**src/rtl/io_sw_debounce.sv**
```systemverilog
// -----------------------------------------------------------------------------
// io_sw_debounce
//
// Input conditioning for the board slide switches and keys that feed the core's
// io_sw_i port. Each raw level is brought into clk_i through a two-flop
// synchroniser, then debounced independently per bit. The bit's stable level
// only changes after DEBOUNCE_CYCLES consecutive clock cycles in which the
// synchronised level disagrees with it. Registered one-cycle rise and fall
// pulses, plus a summary change flag, come out alongside the clean levels.
//
// Parameters
//   WIDTH            number of switch bits conditioned
//   DEBOUNCE_CYCLES  consecutive mismatching cycles before a bit flips
//                    (legal range 1 .. 2**CNT_W-1)
//   CNT_W            width of each per-bit debounce counter
//
// Ports
//   clk_i         system clock, shared with the core
//   rst_ni        asynchronous active-low reset; the release is expected to
//                 be synchronised to clk_i upstream
//   sw_raw_i      raw switch/key levels, asynchronous to clk_i
//   bypass_i      1 = skip debouncing, sw_o follows the synchroniser output
//   sw_o          debounced stable levels
//   sw_rise_o     one-cycle pulse per bit when that sw_o bit goes 0->1
//   sw_fall_o     one-cycle pulse per bit when that sw_o bit goes 1->0
//   sw_changed_o  high in exactly the cycles where any rise/fall bit is high
//
// Every output is driven directly by a flop; there is no combinational path
// from any input to any output.
// -----------------------------------------------------------------------------
module io_sw_debounce #(
    parameter int WIDTH           = 32,
    parameter int DEBOUNCE_CYCLES = 50000,
    parameter int CNT_W           = 16
) (
    input  logic             clk_i,
    input  logic             rst_ni,
    input  logic [WIDTH-1:0] sw_raw_i,
    input  logic             bypass_i,
    output logic [WIDTH-1:0] sw_o,
    output logic [WIDTH-1:0] sw_rise_o,
    output logic [WIDTH-1:0] sw_fall_o,
    output logic             sw_changed_o
);

    // Terminal count: on the cycle a mismatching bit's counter already holds
    // this value, the mismatch has lasted DEBOUNCE_CYCLES cycles and the bit
    // flips. With DEBOUNCE_CYCLES = 1 this is zero, so the first mismatching
    // cycle flips the bit and the counter never moves.
    localparam logic [CNT_W-1:0] CNT_LAST = CNT_W'(DEBOUNCE_CYCLES - 1);

    // -------------------------------------------------------------------------
    // State
    // -------------------------------------------------------------------------
    logic [WIDTH-1:0] s1_q;              // first synchroniser stage
    logic [WIDTH-1:0] s2_q;              // second stage, sole debounce source
    logic [CNT_W-1:0] cnt_q [WIDTH];     // per-bit mismatch run length

    // -------------------------------------------------------------------------
    // Next-state values
    // -------------------------------------------------------------------------
    logic [WIDTH-1:0] sw_d;
    logic [CNT_W-1:0] cnt_d [WIDTH];
    logic [WIDTH-1:0] rise_d;
    logic [WIDTH-1:0] fall_d;
    logic             changed_d;

    // -------------------------------------------------------------------------
    // Debounce decision, one independent slice per bit.
    //
    // bypass_i is a quasi-static test/simulation control and is used without
    // synchronisation. While it is high the counters are forced to zero, so a
    // count in progress is abandoned and normal operation resumes from zero
    // once it drops, with sw_o starting from whatever level it last held.
    // -------------------------------------------------------------------------
    always_comb begin
        // NOTE: every signal assigned here receives a default before any
        // conditional update, so no path leaves it unassigned and no latch is
        // inferred.
        sw_d = sw_o;
        for (int i = 0; i < WIDTH; i++) begin
            cnt_d[i] = '0;
            if (bypass_i) begin
                sw_d[i] = s2_q[i];
            end else if (s2_q[i] != sw_o[i]) begin
                if (cnt_q[i] == CNT_LAST) begin
                    sw_d[i] = s2_q[i];
                end else begin
                    cnt_d[i] = cnt_q[i] + CNT_W'(1);
                end
            end
            // A matching bit leaves cnt_d at zero: any bounce back to the
            // stable level restarts the run from the beginning.
        end
    end

    // Edge detection looks at the level about to be registered, so the pulse
    // flops and sw_o update on the same edge and the pulse is visible in the
    // very cycle sw_o shows its new value. A bit cannot be both 0->1 and 1->0
    // in one cycle, so rise and fall are mutually exclusive per bit.
    always_comb begin
        rise_d    = sw_d & ~sw_o;
        fall_d    = ~sw_d & sw_o;
        changed_d = |(sw_d ^ sw_o);
    end

    // -------------------------------------------------------------------------
    // Synchroniser: two plain flops per bit, nothing between the stages.
    // -------------------------------------------------------------------------
    always_ff @(posedge clk_i or negedge rst_ni) begin
        // NOTE: sequential state is written with non-blocking assignments so
        // s2_q samples the old s1_q on this edge; a blocking assignment would
        // collapse the two stages into one.
        if (!rst_ni) begin
            s1_q <= '0;
            s2_q <= '0;
        end else begin
            s1_q <= sw_raw_i;
            s2_q <= s1_q;
        end
    end

    // -------------------------------------------------------------------------
    // Counters, stable levels and pulse outputs
    // -------------------------------------------------------------------------
    always_ff @(posedge clk_i or negedge rst_ni) begin
        if (!rst_ni) begin
            // NOTE: the counter bank is a set of individual flops rather than
            // a RAM, so it can and must be cleared by reset; a count left
            // over from before reset would shorten the first debounce after it.
            for (int i = 0; i < WIDTH; i++) begin
                cnt_q[i] <= '0;
            end
            sw_o         <= '0;
            sw_rise_o    <= '0;
            sw_fall_o    <= '0;
            sw_changed_o <= 1'b0;
        end else begin
            for (int i = 0; i < WIDTH; i++) begin
                cnt_q[i] <= cnt_d[i];
            end
            sw_o         <= sw_d;
            sw_rise_o    <= rise_d;
            sw_fall_o    <= fall_d;
            sw_changed_o <= changed_d;
        end
    end

endmodule
```
**config.mk**
```make
export PLATFORM = asap7
export DESIGN_NAME = io_sw_debounce
export DESIGN_NICKNAME = d
export VERILOG_FILES = /design/src/rtl/io_sw_debounce.sv
export SDC_FILE = /design/constraint.sdc
export NUM_CORES = 1
export LEC_CHECK = 0
export ABC_CLOCK_PERIOD_IN_PS = 370
export BUFFER_PORTS_ARGS = -buffer_cell BUFx2_ASAP7_75t_R
export CAP_MARGIN = 20
export CELL_PAD_IN_SITES_DETAIL_PLACEMENT = 1
export CELL_PAD_IN_SITES_GLOBAL_PLACEMENT = 1
export CORE_MARGIN = 1
export CORE_UTILIZATION = 47
export CORNER = TC
export DETAILED_ROUTE_END_ITERATION = 8
export GPL_ROUTABILITY_DRIVEN = 0
export HOLD_SLACK_MARGIN = 6.0
export PLACE_DENSITY_LB_ADDON = 0.1
export SLEW_MARGIN = 20
export SYNTH_ARGS = -nofsm -noshare
export SYNTH_HDL_FRONTEND = slang
export SYNTH_SLANG_ARGS = --single-unit
```
**constraint.sdc**
```tcl
# times in ps, capacitances in fF
create_clock -name clk_i -period 370 [get_ports clk_i]
set_input_delay 18.5 -clock clk_i [delete_from_list [all_inputs] [get_ports clk_i]]
set_output_delay 18.5 -clock clk_i [all_outputs]
set_load 0.5 [all_outputs]
```
==> impl_metrics.ini, run 1 <==
[status]
status = finished clean

[synth]
yosys_register_bits = 673
synthCells = 2798
netlist_area_sq_um = 448
avgSynthCellArea_sq_um = 0.160
synth_warnings = 1
yosysUniqueCellTypes = 31
seq_area_frac_synth_pct = 56.9

[worst_setup_path]
regToRegSetupSlack_ps = 5
worst-path-max-fanout = 4
crit_buf_inv = 0
path_cells = OR5x1 > OR5x1 > OR3x1 > OR3x1 > OR3x1 > XOR2x2 > AND2x2
crit_family = simple AND/OR/NAND/NOR gates
crit_type = reg2reg
crit_path_frequent_cell = OR3x1
critPathMaxStageDelay_ps = 67
reg2reg_depth = 7
critPathArrivalTime_ps = 444
r2r_end = cnt_q[271]
critical-path-slowest-cell = DFFASRHQNx1
reg2reg_from = cnt_q[259]
end_kind = register
required_ps = 449
cp-start-kind = register

[power]
power-per-cell-area_nw_per_um2 = 6340
p_total_w = 0.00342
ir_worst_vdd_uv = 4800
p_leak_nw = 369

[grt]
grt.total_usage_pct = 9.83
grt_first_pass_wirelength_microns = 14400
overflow = 0
grt_max_degree = 90
grt_pass1_vias = 28800

[floorplan]
start_util_pct = 47.2
die_w_microns = 32.9
rows = 114
die_h_microns = 32.9
core_region_area_sq_um = 949
dieArea_sq_um = 1080
num_io_pins = 132

[routing]
drt_iter0_drc = 818
ant_nets = 0
wl_per_cell_microns = 2.06
drcViolationCount = 0
wl_m3_microns = 4820
wl_m2_microns = 3310
avgViaCountPerCell = 6.90
vias = 29600
m4_wirelength_microns = 586
firstDrtPassIters = 4
finalWirelength_microns = 8870

[clock_network]
cts.sinks = 673
ctsResizeCount = 0
cts-root-buf = BUFx8
clk_latency_ps = 101
clkTransAtPathRegs_ps = 18
cts_buffers = 39
h-tree-depth = 2
cts_tree = done
clockBufferDepth = 3

[layout]
fin_nets = 4015
drive_gt1_share_pct = 24.8
multi_input_area_sq_um = 179
final.fill_count = 6468
fin_cells = 4294
area_growth_pct = 20.4
utilization_pct = 56.9
seqCellArea_sq_um = 255
diodes = 0

[placement]
dp_cells = 4017
hpwl_microns = 6060
portBuffers = 131
dpl_worst_slack_ps = 8.45

[hold_path]
min_from = bypass_i
hold_end = sw_o[7]
hold_class = in2reg
hold_depth = 6

[sta]
finalMaxSlewViolations = 0
clock_skew_ps = 12.4
worst_pin_slew_ps = 238
slew_headroom_pct = 25.8
layout_setup_ws_ps = 4.57
hold_viol = 0
rsz0062_at_grt = true
timing.hold.ws_ps = 11.5
setup_viol = 0
min_period_ps = 365
timing.fmax_mhz = 2740
final.period_utilization_pct = 98.8

[run]
drv_cap = 0
## worst min-delay path, delay by kind of cell
kind | cells | cell delay [ps]
buffers and inverters | 3 | 54
AO/OA/AOI/OAI | 2 | 36
AND/OR/NAND/NOR | 1 | 10
## how the worst max path moves through the flow
| stage | cells after the start | end | start |
|---|---|---|---|
| finish | 7 | cnt_q[271] | cnt_q[259] |
| global route | 7 | sw_changed_o | cnt_q[241] |
| CTS | 7 | cnt_q[271] | cnt_q[256] |
| detailed placement | 8 | sw_changed_o | cnt_q[98] |
| global placement | 7 | cnt_q[271] | cnt_q[256] |
| floorplan | 7 | cnt_q[351] | cnt_q[337] |
## what timing repair did
action / 4_1_cts / 5_1_grt
pin swaps: 3 / 8
hold endpoints to repair: 444 / 3
setup endpoints to repair: 1 / 4
setup buffers: 1 / 9
hold buffers: 197 / 1
cloned: 0 / 0
## cell usage in the layout, fill, tap and decap left out, drive strengths merged, types with 33 or more instances in the layout
cell	n
AND2	117
OR2	139
OR3	168
OA21	33
XNOR2	39
OR4	73
TIEHI	673
AND3	479
INV	269
XOR2	78
AND4	33
NAND2	399
BUF	570
OR5	59
DFFASRHQN	673
NOR2	46
OAI21	85
## cell usage after synthesis
master / n / share of area, %
AND2x2: 117 / 2.3
OA211x2: 2 / 0.052
NOR3x1: 13 / 0.47
AO21x1: 10 / 0.20
OAI21x1: 85 / 2.2
NAND3x1: 1 / 0.036
INVx1: 259 / 2.5
AND5x1: 6 / 0.16
OR2x2: 139 / 2.7
OR3x1: 168 / 3.3
OA21x2: 33 / 0.75
XNOR2x1: 16 / 0.62
AND3x1: 479 / 9.3
XOR2x2: 78 / 2.8
XNOR2x2: 23 / 0.82
AO22x1: 3 / 0.088
AND4x1: 33 / 0.75
BUFx2: 44 / 0.72
AO33x2: 4 / 0.13
AO221x1: 2 / 0.065
AOI21x1: 13 / 0.34
OR5x1: 59 / 1.5
AOI22x1: 4 / 0.13
NAND2x1: 399 / 7.8
TIEHIx1: 1 / 0.0098
DFFASRHQNx1: 673 / 57
NOR2x1: 46 / 0.90
AO222x2: 1 / 0.039
OR4x1: 73 / 1.7
AO32x1: 2 / 0.052
AO31x2: 12 / 0.62
## registers in the layout (all words and copies together), names as in the netlist
name          flops
cnt_q           512
s1_q             32
s2_q             32
sw_changed_o      1
sw_fall_o        32
sw_o             32
sw_rise_o        32
## stage by stage
stage / area [sq um] / TNS [ps]
after global routing: 540 / -3.97
after detailed placement: 508 / 0
after CTS: 539 / 0
after floorplan: 478 / -75.2
final: 540 / 0
after global placement: 508 / 0
## metal layers
layer	global-route usage, %	part of all wire, %
M3	21.9	54
M4	1.65	6.6
M2	23.0	37
M7	0	0
M6	0	0
M5	1.33	1.7
## area by class of cell
cell class / instances / share of cell area [%]
multi-input combinational: 1821 / 33.1
timing repair buffer: 513 / 7.54
tie: 673 / 5.45
clock buffer: 57 / 2.76
clock inverter: 12 / 0.275
inverter: 259 / 2.10
tap: 286 / 1.54
sequential: 673 / 47.3
## where the power goes
group          internal [W]  leakage, nW  switching (W)  total [W]
Combinational      0.000168          245       0.000258   0.000427
Sequential          0.00134         99.7      0.0000345    0.00137
Clock              0.000858         24.4       0.000766    0.00162
## cells by family (layout without fill, tap and decap cells)
logic type	after synthesis	in the layout	share of synthesized area, %
buffers and inverters	303	841	3.24
AO/OA/AOI/OAI	171	171	4.68
other	1	673	0.00976
flip-flops	673	673	56.9
AND/OR/NAND/NOR	1533	1533	30.9
XOR/XNOR	117	117	4.24
No activity file was read; power rests on OpenSTA's default activity.
==> run 2, diff against run 1 <==
CELL_PAD_IN_SITES_DETAIL_PLACEMENT = 0   (was 1)
RECOVER_POWER = 50   (was default)
==> run 2 against run 1 <==
The run now ends with slew limit, setup timing unresolved. First-iteration DRC count shrank 17%. Total power shrank 1.3%. Global-route usage shrank 0.90 points. Clock skew grew 1.4 ps. Highest routed layer unchanged. Count of clock-buffer cells in the layout shrank 3. Critical path depth grew 1. Maximum frequency shrank 1.7%. Final area shrank 0.23%. Non-clock buffer count shrank 2. Via count shrank 1.2%. Setup slack lost 6.3 ps.
==> impl_metrics.ini, run 2 (same netlist as run 1, synthesis figures left out) <==
[floorplan]
start_util_pct = 47.2
die_w_microns = 32.9
die_h_microns = 32.9
dieArea_sq_um = 1080
rows = 114
num_io_pins = 132
core_region_area_sq_um = 949

[worst_setup_path]
reg2reg_depth = 8
path_cells = BUFx3 > OR4x1 > OR3x1 > OAI21x1 > AO33x2 > OR5x1 > OR4x1 > OR4x1
crit_type = reg2reg
required_ps = 458
critPathArrivalTime_ps = 460
worst-path-max-fanout = 6
regToRegSetupSlack_ps = -2
cp-start-kind = register
critPathMaxStageDelay_ps = 61
end_kind = register
reg2reg_from = cnt_q[336]
r2r_end = sw_changed_o
critical-path-slowest-cell = DFFASRHQNx1
crit_path_frequent_cell = OR4x1

[routing]
ant_nets = 0
drt_iter0_drc = 682
finalWirelength_microns = 8100
firstDrtPassIters = 5
vias = 29300
wl_per_cell_microns = 1.89
drcViolationCount = 0
avgViaCountPerCell = 6.82

[sta]
hold_viol = 0
final.period_utilization_pct = 100
clock_skew_ps = 13.7
finalMaxSlewViolations = 329
timing.fmax_mhz = 2690
setup_viol = 1
rsz0062_at_grt = true
worst_pin_slew_ps = 423
slew_headroom_pct = -32.1
layout_setup_ws_ps = -1.75
min_period_ps = 372

[clock_network]
clkTransAtPathRegs_ps = 17
clk_latency_ps = 102
cts_tree = done
clockBufferDepth = 3
h-tree-depth = 2
ctsResizeCount = 0
cts.sinks = 673
cts-root-buf = BUFx8
cts_buffers = 39

[layout]
stdcell_area_sq_um = 539
largest_reg_flops = 512
utilization_pct = 56.8
layout_common_cells = DFFASRHQNx1 (673), TIEHIx1 (673), AND3x1 (479), NAND2x1 (399), BUFx2 (350)
top_register = cnt_q
drive_gt1_share_pct = 24.7
area_growth_pct = 20.2
final.fill_count = 4878
diodes = 0
multi_input_area_sq_um = 179
fin_nets = 4013
seqCellArea_sq_um = 255

[status]
status = complete, but fails checks
violations = slew limit, setup timing

[power]
p_total_w = 0.00338
ir_worst_vdd_uv = 4080
power-per-cell-area_nw_per_um2 = 6270
p_leak_nw = 366

[hold_path]
hold_depth = 5
hold_end = sw_rise_o[7]
min_from = bypass_i
hold_class = in2reg

[placement]
placed_cell_area_sq_um = 508
hpwl_microns = 5550
dpl_worst_slack_ps = 7.98
portBuffers = 131

[grt]
overflow = 0
grt_max_degree = 90
grt_first_pass_wirelength_microns = 13200
grt.total_usage_pct = 8.93
grt_pass1_vias = 27700

[run]
drv_cap = 0
==> run 2: cell count changes in the layout (fill, tap and decap cells not counted), sizes merged <==
cell  delta
INV      +4
BUF      -5
==> run 2: worst max path at each step <==
stage / slack [ps] / endpoint / cells after the start / startpoint
after detailed placement: 8 / sw_changed_o / 8 / cnt_q[97]
after CTS: 0.2 / sw_changed_o / 7 / cnt_q[469]
after floorplan: -11 / cnt_q[351] / 7 / cnt_q[337]
after global placement: 10 / cnt_q[271] / 7 / cnt_q[256]
after global routing: -6 / sw_changed_o / 8 / cnt_q[336]
final: -2 / sw_changed_o / 8 / cnt_q[336]
==> run 2: final cells by class <==
cell class / count / share of cell area (%)
tap: 286 / 1.55
clock buffer: 54 / 2.60
tie: 673 / 5.47
sequential: 673 / 47.4
inverter: 259 / 2.11
clock inverter: 16 / 0.379
timing repair buffer: 511 / 7.39
multi-input combinational: 1821 / 33.1
==> run 2: critical path, delay by kind of cell (launching register included) <==
kind            cells  cell delay [ps]
compound gates      2               72
buf+inv             1               26
flops               1               61
simple gates        5              201
==> run 2: timing repair <==
action,4_1_cts,5_1_grt
setup buffers,1,5
hold buffers,200,0
pin swaps,3,2
endpoints found under the hold margin,529,0
endpoints found under the setup margin,1,4
==> run 2: layer usage <==
| layer | wire length [microns] | track usage, % |
|---|---|---|
| M2 | 3150 | 21.4 |
| M3 | 4230 | 19.3 |
| M4 | 575 | 1.81 |
| M5 | 144 | 1.19 |
| M6 | 0 | 0 |
| M7 | 0 | 0 |
==> run 2: power breakdown <==
group	switching [W]	total, W	internal [W]	leakage, nW
clock network	0.000772	0.00159	0.000815	23.7
registers	0.0000338	0.00137	0.00134	99.7
logic	0.000254	0.000420	0.000166	243
total	0.00106	0.00338	0.00232	366
==> run 2: metrics by stage <==
step / hold slack [ps] / std cells / setup TNS [ps]
floorplan: -2.66 / 3470 / -75.2
CTS: 6.69 / 4288 / 0
global placement: 23.9 / 4017 / 0
finish: 12.8 / 4293 / -1.75
detailed placement: 24.0 / 4017 / 0
global route: 11.7 / 4293 / -6.32
